<file path="src/rtl/rom_reader_pkg.sv">
`default_nettype none
// ============================================================================
// Module   : rom_reader_pkg
// Brief    : Shared state encoding and default widths for the ROM burst reader.
// Revision : 1.0
// ============================================================================
package rom_reader_pkg;

    localparam int c_DEFAULT_AW = 16;
    localparam int c_DEFAULT_DW = 16;

    typedef enum logic [1:0] {
        IDLE  = 2'd0,
        FETCH = 2'd1,
        DRAIN = 2'd2
    } state_t;

endpackage
`default_nettype wire

</file>
<file path="src/rtl/rom_reader_if.sv">
`default_nettype none
// ============================================================================
// Module   : rom_reader_if
// Brief    : Control, ROM-side and stream-side signals of the ROM burst reader.
// Revision : 1.0
// ============================================================================
interface rom_reader_if
    import rom_reader_pkg::*;
#(
    parameter int AW = c_DEFAULT_AW,
    parameter int DW = c_DEFAULT_DW
) ();

    logic          START;
    logic [AW-1:0] BASE;
    logic [AW-1:0] LEN;
    logic          ABORT;
    logic [AW-1:0] A;
    logic [DW-1:0] D;
    logic [DW-1:0] OUT;
    logic          OUT_VALID;
    logic          OUT_READY;
    logic          OUT_LAST;
    logic          BUSY;
    logic          DONE;

    // Reader side
    modport slave (
        input  START, BASE, LEN, ABORT, D, OUT_READY,
        output A, OUT, OUT_VALID, OUT_LAST, BUSY, DONE
    );

    // Requester / consumer side
    modport master (
        output START, BASE, LEN, ABORT, OUT_READY,
        input  A, OUT, OUT_VALID, OUT_LAST, BUSY, DONE
    );

    // Combinational ROM responder
    modport rom (
        input  A,
        output D
    );

endinterface
`default_nettype wire

</file>
<file path="src/rtl/rom_reader.sv">
`default_nettype none
// ============================================================================
// Module   : rom_reader
// Brief    : Streams a burst of words from a combinational ROM onto a
//            valid/ready output with one-word buffering, abort and done pulse.
// Revision : 1.0
// ============================================================================
module rom_reader
    import rom_reader_pkg::*;
#(
    parameter int AW = c_DEFAULT_AW,
    parameter int DW = c_DEFAULT_DW
) (
    input  wire logic     CLK,
    input  wire logic     RST,
    rom_reader_if.slave   bus
);

    state_t        state_q,     state_d;
    logic [AW-1:0] a_q,         a_d;
    logic [AW-1:0] rem_q,       rem_d;
    logic [DW-1:0] out_q,       out_d;
    logic          out_valid_q, out_valid_d;
    logic          out_last_q,  out_last_d;
    logic          done_q,      done_d;

    logic          w_hs;
    logic          w_load;

    assign w_hs   = out_valid_q & bus.OUT_READY;
    // The output register can take a new word when empty or being emptied.
    assign w_load = ~out_valid_q | w_hs;

    always_ff @(posedge CLK) begin
        if (RST) begin
            state_q     <= IDLE;
            a_q         <= '0;
            rem_q       <= '0;
            out_q       <= '0;
            out_valid_q <= 1'b0;
            out_last_q  <= 1'b0;
            done_q      <= 1'b0;
        end else begin
            state_q     <= state_d;
            a_q         <= a_d;
            rem_q       <= rem_d;
            out_q       <= out_d;
            out_valid_q <= out_valid_d;
            out_last_q  <= out_last_d;
            done_q      <= done_d;
        end
    end

    always_comb begin
        state_d     = state_q;
        a_d         = a_q;
        rem_d       = rem_q;
        out_d       = out_q;
        out_valid_d = out_valid_q;
        out_last_d  = out_last_q;
        done_d      = 1'b0;

        case (state_q)
            IDLE: begin
                if (bus.START) begin
                    if (bus.LEN != '0) begin
                        a_d     = bus.BASE;
                        rem_d   = bus.LEN;
                        state_d = FETCH;
                    end else begin
                        done_d = 1'b1;
                    end
                end
            end

            FETCH: begin
                if (bus.ABORT) begin
                    out_valid_d = 1'b0;
                    out_last_d  = 1'b0;
                    rem_d       = '0;
                    state_d     = IDLE;
                end else if (w_load) begin
                    out_d       = bus.D;
                    out_valid_d = 1'b1;
                    out_last_d  = (rem_q == AW'(1));
                    a_d         = a_q + AW'(1);
                    rem_d       = rem_q - AW'(1);
                    if (rem_q == AW'(1)) begin
                        state_d = DRAIN;
                    end
                end
            end

            DRAIN: begin
                // Abort wins over a handshake on the same edge.
                if (bus.ABORT) begin
                    out_valid_d = 1'b0;
                    out_last_d  = 1'b0;
                    state_d     = IDLE;
                end else if (w_hs && out_last_q) begin
                    out_valid_d = 1'b0;
                    out_last_d  = 1'b0;
                    done_d      = 1'b1;
                    state_d     = IDLE;
                end
            end

            default: begin
                state_d = IDLE;
            end
        endcase
    end

    assign bus.A         = a_q;
    assign bus.OUT       = out_q;
    assign bus.OUT_VALID = out_valid_q;
    assign bus.OUT_LAST  = out_last_q;
    assign bus.BUSY      = (state_q != IDLE);
    assign bus.DONE      = done_q;

endmodule
`default_nettype wire

</file>
<file path="src/flat_wrapper.sv">
// flat-port wrapper written by rule: the top's interface ports become plain ports
module rom_reader_flat import rom_reader_pkg::*;
#(
    parameter int AW = c_DEFAULT_AW,
    parameter int DW = c_DEFAULT_DW
)
  (CLK, RST, bus_START, bus_BASE, bus_LEN, bus_ABORT, bus_D, bus_OUT_READY, bus_A, bus_OUT, bus_OUT_VALID, bus_OUT_LAST, bus_BUSY, bus_DONE);
  rom_reader_if #(.AW(AW), .DW(DW)) bus_i ();
  input  wire logic CLK;
  input  wire logic RST;
  input wire logic [$bits(bus_i.START)-1:0] bus_START;
  input wire logic [$bits(bus_i.BASE)-1:0] bus_BASE;
  input wire logic [$bits(bus_i.LEN)-1:0] bus_LEN;
  input wire logic [$bits(bus_i.ABORT)-1:0] bus_ABORT;
  input wire logic [$bits(bus_i.D)-1:0] bus_D;
  input wire logic [$bits(bus_i.OUT_READY)-1:0] bus_OUT_READY;
  output wire logic [$bits(bus_i.A)-1:0] bus_A;
  output wire logic [$bits(bus_i.OUT)-1:0] bus_OUT;
  output wire logic [$bits(bus_i.OUT_VALID)-1:0] bus_OUT_VALID;
  output wire logic [$bits(bus_i.OUT_LAST)-1:0] bus_OUT_LAST;
  output wire logic [$bits(bus_i.BUSY)-1:0] bus_BUSY;
  output wire logic [$bits(bus_i.DONE)-1:0] bus_DONE;
  assign bus_i.START = bus_START;
  assign bus_i.BASE = bus_BASE;
  assign bus_i.LEN = bus_LEN;
  assign bus_i.ABORT = bus_ABORT;
  assign bus_i.D = bus_D;
  assign bus_i.OUT_READY = bus_OUT_READY;
  assign bus_A = bus_i.A;
  assign bus_OUT = bus_i.OUT;
  assign bus_OUT_VALID = bus_i.OUT_VALID;
  assign bus_OUT_LAST = bus_i.OUT_LAST;
  assign bus_BUSY = bus_i.BUSY;
  assign bus_DONE = bus_i.DONE;
  rom_reader #(.AW(AW), .DW(DW)) u_core (.CLK(CLK), .RST(RST), .bus(bus_i));
endmodule
</file>
<file path="config.mk">
export PLATFORM = ihp-sg13g2
export DESIGN_NAME = rom_reader_flat
export DESIGN_NICKNAME = d
export VERILOG_FILES = /design/src/rtl/rom_reader_pkg.sv /design/src/rtl/rom_reader_if.sv /design/src/rtl/rom_reader.sv /design/src/flat_wrapper.sv
export SDC_FILE = /design/constraint.sdc
export NUM_CORES = 1
export LEC_CHECK = 0
export BUFFER_PORTS_ARGS = -buffer_cell sg13g2_buf_4
export CAP_MARGIN = 20
export CORE_UTILIZATION = 49
export DETAILED_ROUTE_END_ITERATION = 8
export PLACE_DENSITY = 0.75
export SLEW_MARGIN = 10
export SYNTH_ARGS = -nofsm -noshare
export SYNTH_HDL_FRONTEND = slang
export SYNTH_SLANG_ARGS = --single-unit
</file>
<file path="constraint.sdc">
create_clock -name CLK -period 2.25 [get_ports CLK]
set_clock_uncertainty 0.1 [all_clocks]
set_input_delay 0.3375 -clock CLK [delete_from_list [all_inputs] [get_ports CLK]]
set_output_delay 0.3375 -clock CLK [all_outputs]
set_load 0.1 [all_outputs]
</file>
==> results of run 1 <==
[kinds of logic (layout without fill, tap and decap cells)]
| group | Yosys count | in the layout | share of synthesized area (%) |
|---|---|---|---|
| compound gates | 127 | 127 | 22.09 |
| buf+inv | 62 | 168 | 7.032 |
| flops | 53 | 53 | 44.33 |
| mux | 3 | 3 | 0.9294 |
| other cells | 1 | 53 | 0.1239 |
| simple gates | 170 | 170 | 25.50 |
[through the flow]
step / worst slack (ps) / cells / power (uW)
after floorplan: 688.6 / 468 / 1716
after global placement: 397.3 / 562 / 1867
after detailed placement: 359.8 / 562 / 1875
after CTS: 377.8 / 574 / 2230
after global routing: 236.1 / 574 / 2303
final: 378.7 / 574 / 2217
[power groups by stage]
stage | combinational (uW) | clock (uW) | sequential [uW]
after global routing | 516 | 402 | 1390
after CTS | 476 | 373 | 1380
after detailed placement | 475 | 0 | 1400
after floorplan | 209 | 0 | 1510
after global placement | 468 | 0 | 1400
final | 478 | 357 | 1380
[worst register-to-register path, stage by stage (launching register included)]
cell	delay (ps)
dfrbpq_1	250
buf_1	190
or2_1	130
nor2b_1	60
a221oi_1	440
buf_1	230
buf_1	130
o21ai_1	60
a221oi_1	130
[routing by layer]
metal   track usage, %  vias up  part of all wire (%)
Metal4               0        0                   3.1
Metal1               -     1735                     -
Metal2           22.13     1444                    55
Metal3           12.10      101                    42
Metal5               0        -                     0
[final cells by class]
cell class / count / area share, %
clock buffers: 9 / 1.701
clock inverters: 3 / 0.2127
inverters: 34 / 2.410
multi-input cells: 300 / 37.00
flip-flops and latches: 53 / 33.81
tie cells: 53 / 5.009
repair buffers: 122 / 19.85
[state kept, by name, indices dropped and copies added (netlist names)]
| register | flops |
|---|---|
| u_core.bus.A | 16 |
| u_core.bus.DONE | 1 |
| u_core.bus.OUT | 16 |
| u_core.bus.OUT_LAST | 1 |
| u_core.bus.OUT_VALID | 1 |
| u_core.rem_q | 16 |
| u_core.state_q | 2 |
[cell usage in the layout, fill, tap and decap left out]
cell type | Yosys | layout
or2_1 | 1 | 1
nand2_1 | 69 | 69
dfrbpq_1 | 53 | 53
mux2_1 | 3 | 3
o21ai_1 | 41 | 41
nor4_1 | 10 | 10
a221oi_1 | 7 | 7
nor2_2 | 1 | 1
tiehi | 1 | 53
and3_1 | 3 | 3
buf_4 | 0 | 97
or3_1 | 1 | 1
nor3_2 | 1 | 1
nand4_1 | 7 | 7
and4_1 | 3 | 3
nand3_1 | 9 | 9
nor4_2 | 1 | 1
inv_1 | 34 | 37
a22oi_1 | 5 | 5
nand2b_1 | 11 | 11
nor2b_1 | 9 | 9
buf_1 | 15 | 34
a21oi_1 | 48 | 48
or4_1 | 2 | 2
a21o_1 | 26 | 26
nor2_1 | 10 | 10
nor3_1 | 17 | 17
and2_1 | 15 | 15
[final timing paths]
path	to	start	slack, ps	depth (start not counted)
setup reg to reg	u_core.bus.A[10]$_SDFFE_PP0P_	u_core.state_q[0]$_SDFFE_PP0P_	380	8
hold reg to reg	u_core.bus.OUT[11]$_SDFFE_PP0P_	u_core.bus.OUT[11]$_SDFFE_PP0P_	210	2
setup / recovery	u_core.bus.A[10]$_SDFFE_PP0P_	u_core.state_q[0]$_SDFFE_PP0P_	380	8
hold / removal	u_core.rem_q[14]$_SDFFE_PP0P_	RST	150	2
==> load_flow_metrics.sql, run 1 <==
INSERT INTO impl_metrics (metric_group, metric, value, unit) VALUES
('run_status', 'run_status', 'complete, no violations', ''),
('logic_synthesis', 'synth_area_leader_cell', 'dfrbpq_1', ''),
('detailed_routing', 'dr.first_iter.drc_count', '183', ''),
('power', 'cell_internal_pwr', '1668', 'uW'),
('detailed_routing', 'drt-wirelength-per-cell', '21.81', 'um'),
('sta', 'relSlewSlack', '79.64', '%'),
('detailed_routing', 'postRouteWirelength', '12520', 'um'),
('cts', 'clock_tree_sinks', '53', ''),
('sta', 'measured_slew_at_the_worst_slew_check_pin', '510.6', 'ps'),
('place', 'dp_hpwl', '10320', 'um'),
('setup_path', 'endpoint_kind', 'register', ''),
('power', 'share_seq_of_total_power', '62.3', '%'),
('final_layout', 'diodes', '0', ''),
('detailed_routing', 'route.antenna.remaining_nets', '0', ''),
('power', 'static-leakage-power', '0.2851', 'uW'),
('sta', 'final-setup-viol-count', '0', ''),
('floorplanning', 'design.die.area', '20830', 'um2'),
('logic_synthesis', 'synth_sequential_area_ratio', '44.33', '%'),
('setup_path', 'timing.critical_path.buf_inv', '3', ''),
('detailed_routing', 'detail_route.first_pass.iterations', '5', ''),
('logic_synthesis', 'netlist_area', '5857', 'um2'),
('logic_synthesis', 'ys_warn_count', '1', ''),
('logic_synthesis', 'synth_top_area_share', '44.33', '%'),
('sta', 'final_slew_violations', '0', ''),
('cts', 'clk_latency', '230', 'ps'),
('setup_path', 'worst_path_largest_cell_delay', '440', 'ps'),
('global_routing', 'grt_first_pass_wirelength', '20300', 'um'),
('sta', 'drv_fanout', '0', ''),
('sta', 'tns', '0', 'ps'),
('cts', 'cts_max_path_buffers', '2', ''),
('detailed_routing', 'drt-metal2-wl', '6874', 'um'),
('sta', 'share_of_the_clock_period_used_by_the_worst_path', '83.17', '%'),
('power', 'peakVddDrop', '2.686', 'mV'),
('place', 'placement.io_buffers', '88', ''),
('sta', 'rsz_0062_raised_after_global_routing', 'no', ''),
('setup_path', 'setup.worst_path.class', 'reg -> reg', ''),
('final_layout', 'layout-area-overhead-vs-synth', '31.10', '%'),
('final_layout', 'fill_cells', '592', ''),
('global_routing', 'grt_overflow', '0', ''),
('floorplanning', 'ioPinCount', '89', ''),
('cts', 'post_cts_hold_buffer_count', '0', ''),
('global_routing', 'grt_start_max_net_pins', '9', ''),
('detailed_routing', 'routed-wl-metal3', '5253', 'um'),
('setup_path', 'worst_path_dominant_cell_family', 'compound AO/OA/AOI/OAI gates', ''),
('detailed_routing', 'route.vias.total', '3280', ''),
('detailed_routing', 'drt-vias-per-instance', '5.714', ''),
('final_layout', 'design_area_final', '7679', 'um2'),
('place', 'gp_routability_congestion', '0.5423', ''),
('sta', 'shortest_clock_period_the_worst_path_allows_after_layout', '1871', 'ps'),
('final_layout', 'final_nets', '626', ''),
('logic_synthesis', 'synth.lib_cells_used.distinct', '28', ''),
('power', 'clock_power_share', '16.1', '%'),
('cts', 'post_cts.repair.setup_buffers', '0', ''),
('sta', 'max_freq', '534.4', 'MHz'),
('logic_synthesis', 'synth_most_common_cell', 'nand2_1', ''),
('setup_path', 'critPathMostFrequentCell', 'buf_1', ''),
('logic_synthesis', 'synth_common_cells', 'nand2_1, dfrbpq_1, a21oi_1, o21ai_1, inv_1', ''),
('logic_synthesis', 'synthTopCellsByArea', 'dfrbpq_1, nand2_1, a21oi_1, o21ai_1, a21o_1', ''),
('setup_path', 'critical-path-slowest-cell', 'a221oi_1', ''),
('floorplanning', 'floorplan.rows', '28', ''),
('cts', 'cts_inserted_buffers', '9', ''),
('final_layout', 'seq_area', '2596', 'um2'),
('min_path', 'hold_class', 'in -> reg', ''),
('setup_path', 'cp.required', '2240', 'ps'),
('global_routing', 'gr-usage-all-layers', '8.243', '%'),
('final_layout', 'finalCoreUtilization', '66.58', '%'),
('cts', 'cts_root_buffer', 'buf_4', ''),
('setup_path', 'timing.critical_path.from_type', 'register', ''),
('floorplanning', 'dieWidth', '144.3', 'um'),
('place', 'placement.cell_area', '7532', 'um2'),
('detailed_routing', 'detail_route.drc_violations', '0', '');
Power figures use the tool's default switching activity.
==> inputs of run 2 (changes only) <==
Clock period 2.25 ns to 1.8 ns, I/O delays scaled along.
==> load_flow_metrics.sql, run 2 (synthesized netlist as in run 1, its figures left out) <==
INSERT INTO impl_metrics (metric_group, metric, value, unit) VALUES
('cts', 'post_cts.repair.setup_buffers', '0', ''),
('floorplanning', 'design.die.area', '20830', 'um2'),
('sta', 'drv_fanout', '0', ''),
('power', 'static-leakage-power', '0.2724', 'uW'),
('sta', 'relSlewSlack', '78.51', '%'),
('final_layout', 'diodes', '0', ''),
('global_routing', 'via_count_of_the_first_global_routing_pass', '3305', ''),
('floorplanning', 'n_tap_cell', '0', ''),
('place', 'dp_hpwl', '10240', 'um'),
('global_routing', 'gr-usage-all-layers', '8.162', '%'),
('detailed_routing', 'wl_metal4', '278', 'um'),
('power', 'pwr_density_cell', '359.7', 'nW/um2'),
('power', 'share_seq_of_total_power', '62.1', '%'),
('run_status', 'run_status', 'complete, no violations', ''),
('sta', 'timing_hold_violations_final', '0', ''),
('sta', 'rsz_0062_raised_after_global_routing', 'no', ''),
('cts', 'post_cts_hold_buffer_count', '0', ''),
('setup_path', 'endpoint_kind', 'register', ''),
('detailed_routing', 'dr.first_iter.drc_count', '185', ''),
('power', 'combPwrFrac', '21.7', '%'),
('power', 'total_power', '2778', 'uW'),
('cts', 'clk_latency', '240', 'ps'),
('power', 'cell_internal_pwr', '2089', 'uW'),
('floorplanning', 'die_h', '144.3', 'um'),
('detailed_routing', 'drt-vias-per-instance', '5.631', ''),
('sta', 'share_of_the_clock_period_used_by_the_worst_path', '88.83', '%'),
('final_layout', 'multi_input_comb_area', '2841', 'um2'),
('sta', 'final_slew_violations', '0', ''),
('sta', 'shortest_clock_period_the_worst_path_allows_after_layout', '1599', 'ps'),
('setup_path', 'setup.worst_path.class', 'reg -> reg', ''),
('cts', 'clock_tree_sinks', '53', ''),
('cts', 'cts_root_buffer', 'buf_4', ''),
('floorplanning', 'floorplan.rows', '28', ''),
('cts', 'cts_max_path_buffers', '2', ''),
('power', 'swShare', '24.79', '%'),
('final_layout', 'layout-drive-gt1-share', '17.41', '%'),
('global_routing', 'grt_first_pass_wirelength', '20110', 'um'),
('detailed_routing', 'routed-wl-metal3', '5453', 'um'),
('place', 'placement.io_buffers', '88', ''),
('floorplanning', 'ioPinCount', '89', ''),
('global_routing', 'grt_antenna_before_repair', '0', ''),
('sta', 'max_freq', '625.4', 'MHz'),
('setup_path', 'timing.critical_path.from_type', 'register', ''),
('detailed_routing', 'route.vias.total', '3266', ''),
('detailed_routing', 'route.antenna.remaining_nets', '0', ''),
('cts', 'cts_inserted_buffers', '9', ''),
('detailed_routing', 'drt-metal2-wl', '6640', 'um'),
('sta', 'measured_slew_at_the_worst_slew_check_pin', '538.9', 'ps'),
('power', 'clock_power_share', '16.2', '%'),
('final_layout', 'layout-area-overhead-vs-synth', '31.88', '%'),
('cts', 'cts.repair.resized', '0', ''),
('final_layout', 'final_nets', '632', ''),
('detailed_routing', 'postRouteWirelength', '12370', 'um'),
('detailed_routing', 'drt-wirelength-per-cell', '21.33', 'um'),
('detailed_routing', 'detail_route.first_pass.iterations', '4', ''),
('cts', 'path_clk_slew', '50', 'ps'),
('place', 'gp_routability_congestion', '0.5306', ''),
('detailed_routing', 'detail_route.drc_violations', '0', ''),
('final_layout', 'seq_area', '2596', 'um2'),
('job', 'timing.max_cap.violations', '0', ''),
('sta', 'final-setup-viol-count', '0', ''),
('global_routing', 'grt_overflow', '0', ''),
('final_layout', 'fill_cells', '639', ''),
('final_layout', 'design_area_final', '7724', 'um2'),
('sta', 'tns', '0', 'ps'),
('setup_path', 'cp.required', '1820', 'ps'),
('cts', 'tritoncts', 'built', ''),
('floorplanning', 'floorplan.initialDensity', '50.79', '%'),
('power', 'peakVddDrop', '3.453', 'mV'),
('final_layout', 'layout.cells.most_common', 'buf_4', ''),
('setup_path', 'worst_ep_arrival_time', '1620', 'ps'),
('place', 'placement.cell_area', '7577', 'um2'),
('floorplanning', 'fp.coreArea', '11530', 'um2'),
('min_path', 'hold_class', 'in -> reg', ''),
('final_layout', 'layout_common_cells', 'buf_4, nand2_1, dfrbpq_1, tiehi, a21oi_1', ''),
('floorplanning', 'dieWidth', '144.3', 'um'),
('cts', 'htreeDepth', '3', ''),
('setup_path', 'cp_max_fo', '8', ''),
('global_routing', 'grt_start_max_net_pins', '9', ''),
('power', 'netSwitchingPower', '688.7', 'uW');
run 2: cell count changes in the layout (fill, tap and decap cells not counted), sizes merged:
cell,change
buf,+6
run 2: power by group through the flow:
stage / clock network [uW] / registers [uW] / logic [uW]
2_1_floorplan: 0 / 1880 / 262
3_3_place_gp: 0 / 1750 / 590
3_5_place_dp: 0 / 1750 / 597
4_1_cts: 466 / 1730 / 599
5_1_grt: 504 / 1730 / 652
6_report: 450 / 1730 / 602
run 2: per-layer routing:
| metal | part of all wire [%] | up-vias | GRT usage, % |
|---|---|---|---|
| Metal1 | - | 1745 | - |
| Metal2 | 54 | 1445 | 21.14 |
| Metal3 | 44 | 76 | 12.56 |
| Metal4 | 2.2 | 0 | 0 |
| Metal5 | 0 | - | 0 |
run 2: path summary, 6_finish.rpt:
check	from	cells after the start	slack, ps	end
min	RST	2	80	u_core.rem_q[14]$_SDFFE_PP0P_
max	u_core.state_q[0]$_SDFFE_PP0P_	6	200	u_core.bus.A[15]$_SDFFE_PP0P_
min reg2reg	u_core.bus.OUT[15]$_SDFFE_PP0P_	2	200	u_core.bus.OUT[15]$_SDFFE_PP0P_
max reg2reg	u_core.state_q[0]$_SDFFE_PP0P_	6	200	u_core.bus.A[15]$_SDFFE_PP0P_
run 2: cell type report:
type | count | share of cell area (%)
Timing Repair Buffer | 128 | 20.32
Inverter | 34 | 2.396
Clock buffer | 9 | 1.691
Clock inverter | 3 | 0.2114
Sequential cell | 53 | 33.62
Tie cell | 53 | 4.980
Multi-Input combinational cell | 300 | 36.79
run 2: worst max-delay path: stages, from the launching register on:
cell      delay, ps
dfrbpq_1        220
inv_1           120
nand2_1         110
a221oi_1        460
buf_1           270
a21o_1          150
a21oi_1          60
run 2: per-stage QoR:
| stage | std cells | utilization [%] | worst slack (ps) | hold WS (ps) |
|---|---|---|---|---|
| final | 580 | 66.98 | 201.1 | 79.90 |
| after global routing | 580 | 66.98 | 57.50 | 62.93 |
| after CTS | 580 | 66.98 | 200.1 | 67.79 |
| after detailed placement | 568 | 65.70 | 119.3 | 189.5 |
| after global placement | 568 | 65.70 | 160.8 | 186.7 |
| after floorplan | 468 | - | 238.6 | 219.6 |
==> inputs of run 3 (changes only) <==
Settings changed: BUFFER_PORTS_ARGS -buffer_cell sg13g2_buf_4 to -buffer_cell sg13g2_buf_1, CTS_CLUSTER_SIZE set to 7.
==> load_flow_metrics.sql, run 3 (synthesized netlist as in run 1, its figures left out) <==
INSERT INTO impl_metrics (metric_group, metric, value, unit) VALUES
('job', 'timing.max_cap.violations', '0', ''),
('detailed_routing', 'route.antenna.remaining_nets', '0', ''),
('global_routing', 'grt_start_max_net_pins', '9', ''),
('place', 'dp_hpwl', '10060', 'um'),
('sta', 'drv_fanout', '0', ''),
('cts', 'cts_max_path_buffers', '2', ''),
('cts', 'htreeDepth', '3', ''),
('detailed_routing', 'route.vias.total', '3250', ''),
('power', 'cell_internal_pwr', '2025', 'uW'),
('power', 'pwr_density_cell', '381.7', 'nW/um2'),
('cts', 'cts_inserted_buffers', '9', ''),
('sta', 'tns', '0', 'ps'),
('sta', 'final-setup-viol-count', '0', ''),
('min_path', 'hold_class', 'in -> reg', ''),
('final_layout', 'layout_common_cells', 'buf_1, nand2_1, dfrbpq_1, tiehi, a21oi_1', ''),
('final_layout', 'diodes', '0', ''),
('power', 'clock_power_share', '16.5', '%'),
('global_routing', 'via_count_of_the_first_global_routing_pass', '3314', ''),
('floorplanning', 'floorplan.rows', '28', ''),
('detailed_routing', 'detail_route.first_pass.iterations', '4', ''),
('floorplanning', 'n_tap_cell', '0', ''),
('setup_path', 'timing.critical_path.from_type', 'register', ''),
('global_routing', 'gr-usage-all-layers', '8.058', '%'),
('place', 'pre_cts_ws', '142.8', 'ps'),
('sta', 'timing_hold_violations_final', '0', ''),
('final_layout', 'layout.cells.most_common', 'buf_1', ''),
('floorplanning', 'floorplan.initialDensity', '50.79', '%'),
('power', 'swShare', '25.39', '%'),
('cts', 'cts_root_buffer', 'buf_4', ''),
('detailed_routing', 'drt-wirelength-per-cell', '21.19', 'um'),
('sta', 'rsz_0062_raised_after_global_routing', 'no', ''),
('floorplanning', 'fp.coreArea', '11530', 'um2'),
('final_layout', 'seq_area', '2596', 'um2'),
('place', 'placement.io_buffers', '88', ''),
('power', 'peakVddDrop', '5.391', 'mV'),
('detailed_routing', 'drt-vias-per-instance', '5.575', ''),
('setup_path', 'setup.worst_path.class', 'reg -> reg', ''),
('detailed_routing', 'routed-wl-metal3', '5437', 'um'),
('setup_path', 'endpoint_kind', 'register', ''),
('detailed_routing', 'drt-metal2-wl', '6594', 'um'),
('min_path', 'timing.hold.worst.start', 'bus_D[5]', ''),
('floorplanning', 'dieWidth', '144.3', 'um'),
('power', 'combPwrFrac', '20.0', '%'),
('run_status', 'run_status', 'complete, no violations', ''),
('cts', 'tritoncts', 'built', ''),
('sta', 'setup_slack', '204.9', 'ps'),
('setup_path', 'worst_ep_arrival_time', '1610', 'ps'),
('power', 'share_seq_of_total_power', '63.5', '%'),
('power', 'static-leakage-power', '0.2925', 'uW'),
('final_layout', 'multi_input_comb_area', '2841', 'um2'),
('sta', 'final_slew_violations', '0', ''),
('global_routing', 'grt_antenna_before_repair', '0', ''),
('detailed_routing', 'top_signal_layer_used', 'Metal4', ''),
('detailed_routing', 'dr.first_iter.drc_count', '212', ''),
('final_layout', 'fill_cells', '672', ''),
('power', 'netSwitchingPower', '689.3', 'uW'),
('place', 'gp_routability_congestion', '0.5285', ''),
('cts', 'clock_tree_sinks', '53', ''),
('sta', 'share_of_the_clock_period_used_by_the_worst_path', '88.62', '%'),
('setup_path', 'cp_max_fo', '7', ''),
('detailed_routing', 'postRouteWirelength', '12360', 'um'),
('detailed_routing', 'wl_metal4', '324', 'um'),
('sta', 'relSlewSlack', '82.52', '%'),
('setup_path', 'crit_start', 'u_core.state_q[0]$_SDFFE_PP0P_', ''),
('cts', 'clk_latency', '240', 'ps'),
('sta', 'shortest_clock_period_the_worst_path_allows_after_layout', '1595', 'ps'),
('setup_path', 'cp.required', '1810', 'ps'),
('sta', 'measured_slew_at_the_worst_slew_check_pin', '438.4', 'ps'),
('floorplanning', 'ioPinCount', '89', ''),
('global_routing', 'grt_overflow', '0', ''),
('global_routing', 'grt_first_pass_wirelength', '19960', 'um'),
('cts', 'path_clk_slew', '50', 'ps'),
('setup_path', 'worstReg2RegStart', 'u_core.state_q[0]$_SDFFE_PP0P_', ''),
('cts', 'post_cts_hold_buffer_count', '0', ''),
('floorplanning', 'die_h', '144.3', 'um'),
('floorplanning', 'design.die.area', '20830', 'um2'),
('final_layout', 'layout-drive-gt1-share', '2.744', '%'),
('sta', 'max_freq', '626.9', 'MHz'),
('detailed_routing', 'detail_route.drc_violations', '0', ''),
('final_layout', 'final_nets', '635', ''),
('final_layout', 'layout-area-overhead-vs-synth', '21.44', '%');
[run 3: power groups by stage]
stage	clock [uW]	sequential (uW)	combinational, uW
2_1_floorplan	0	1880	262
3_5_place_dp	0	1750	532
6_report	449	1720	542
3_3_place_gp	0	1740	522
4_1_cts	469	1720	534
5_1_grt	510	1730	591
[run 3: final timing paths]
kind                                                       end  slack (ps)  depth (start not counted)
worst max register to register   u_core.bus.A[11]$_SDFFE_PP0P_         200                          7
worst min register to register  u_core.bus.OUT[8]$_SDFFE_PP0P_         200                          2
worst min-delay path            u_core.bus.OUT[5]$_SDFFE_PP0P_         100                          3
worst max-delay path             u_core.bus.A[11]$_SDFFE_PP0P_         200                          7
[run 3: metrics by stage]
| step | area (um2) | hold slack, ps | power (uW) | cells | util [%] |
|---|---|---|---|---|---|
| 3_3_place_gp | 6935 | 182.6 | 2266 | 567 | 60.13 |
| 3_5_place_dp | 6935 | 187.7 | 2279 | 567 | 60.13 |
| 4_1_cts | 7082 | 85.75 | 2725 | 579 | 61.41 |
| 2_1_floorplan | 6234 | 219.6 | 2145 | 468 | - |
| 5_1_grt | 7112 | 81.61 | 2828 | 583 | 61.67 |
| 6_report | 7112 | 96.06 | 2715 | 583 | 61.67 |
[run 3: layout make-up]
cell class              instances  area share [%]
multi-input cells             300           39.95
clock inverters                 3          0.2296
tie cells                      53           5.408
repair buffers                131           13.47
flip-flops and latches         53           36.51
clock buffers                   9           1.837
inverters                      34           2.602
[run 3: timing repair]
action,CTS,global route
endpoints found under the setup margin,0,4
resized for setup,0,0
setup buffers,0,4
[run 3: worst max-delay path, stage by stage (launching register included)]
cell and delay [ps]:
dfrbpq_1 200, buf_1 140, or2_1 130, nor2b_1 70, a221oi_1 360, buf_1 200, mux2_1 190, a21oi_1 80
[run 3: per-layer routing]
| metal | up-vias | GRT usage (%) |
|---|---|---|
| Metal1 | 1754 | - |
| Metal2 | 1423 | 20.77 |
| Metal3 | 73 | 12.45 |
| Metal4 | 0 | 0.04382 |
| Metal5 | - | 0 |
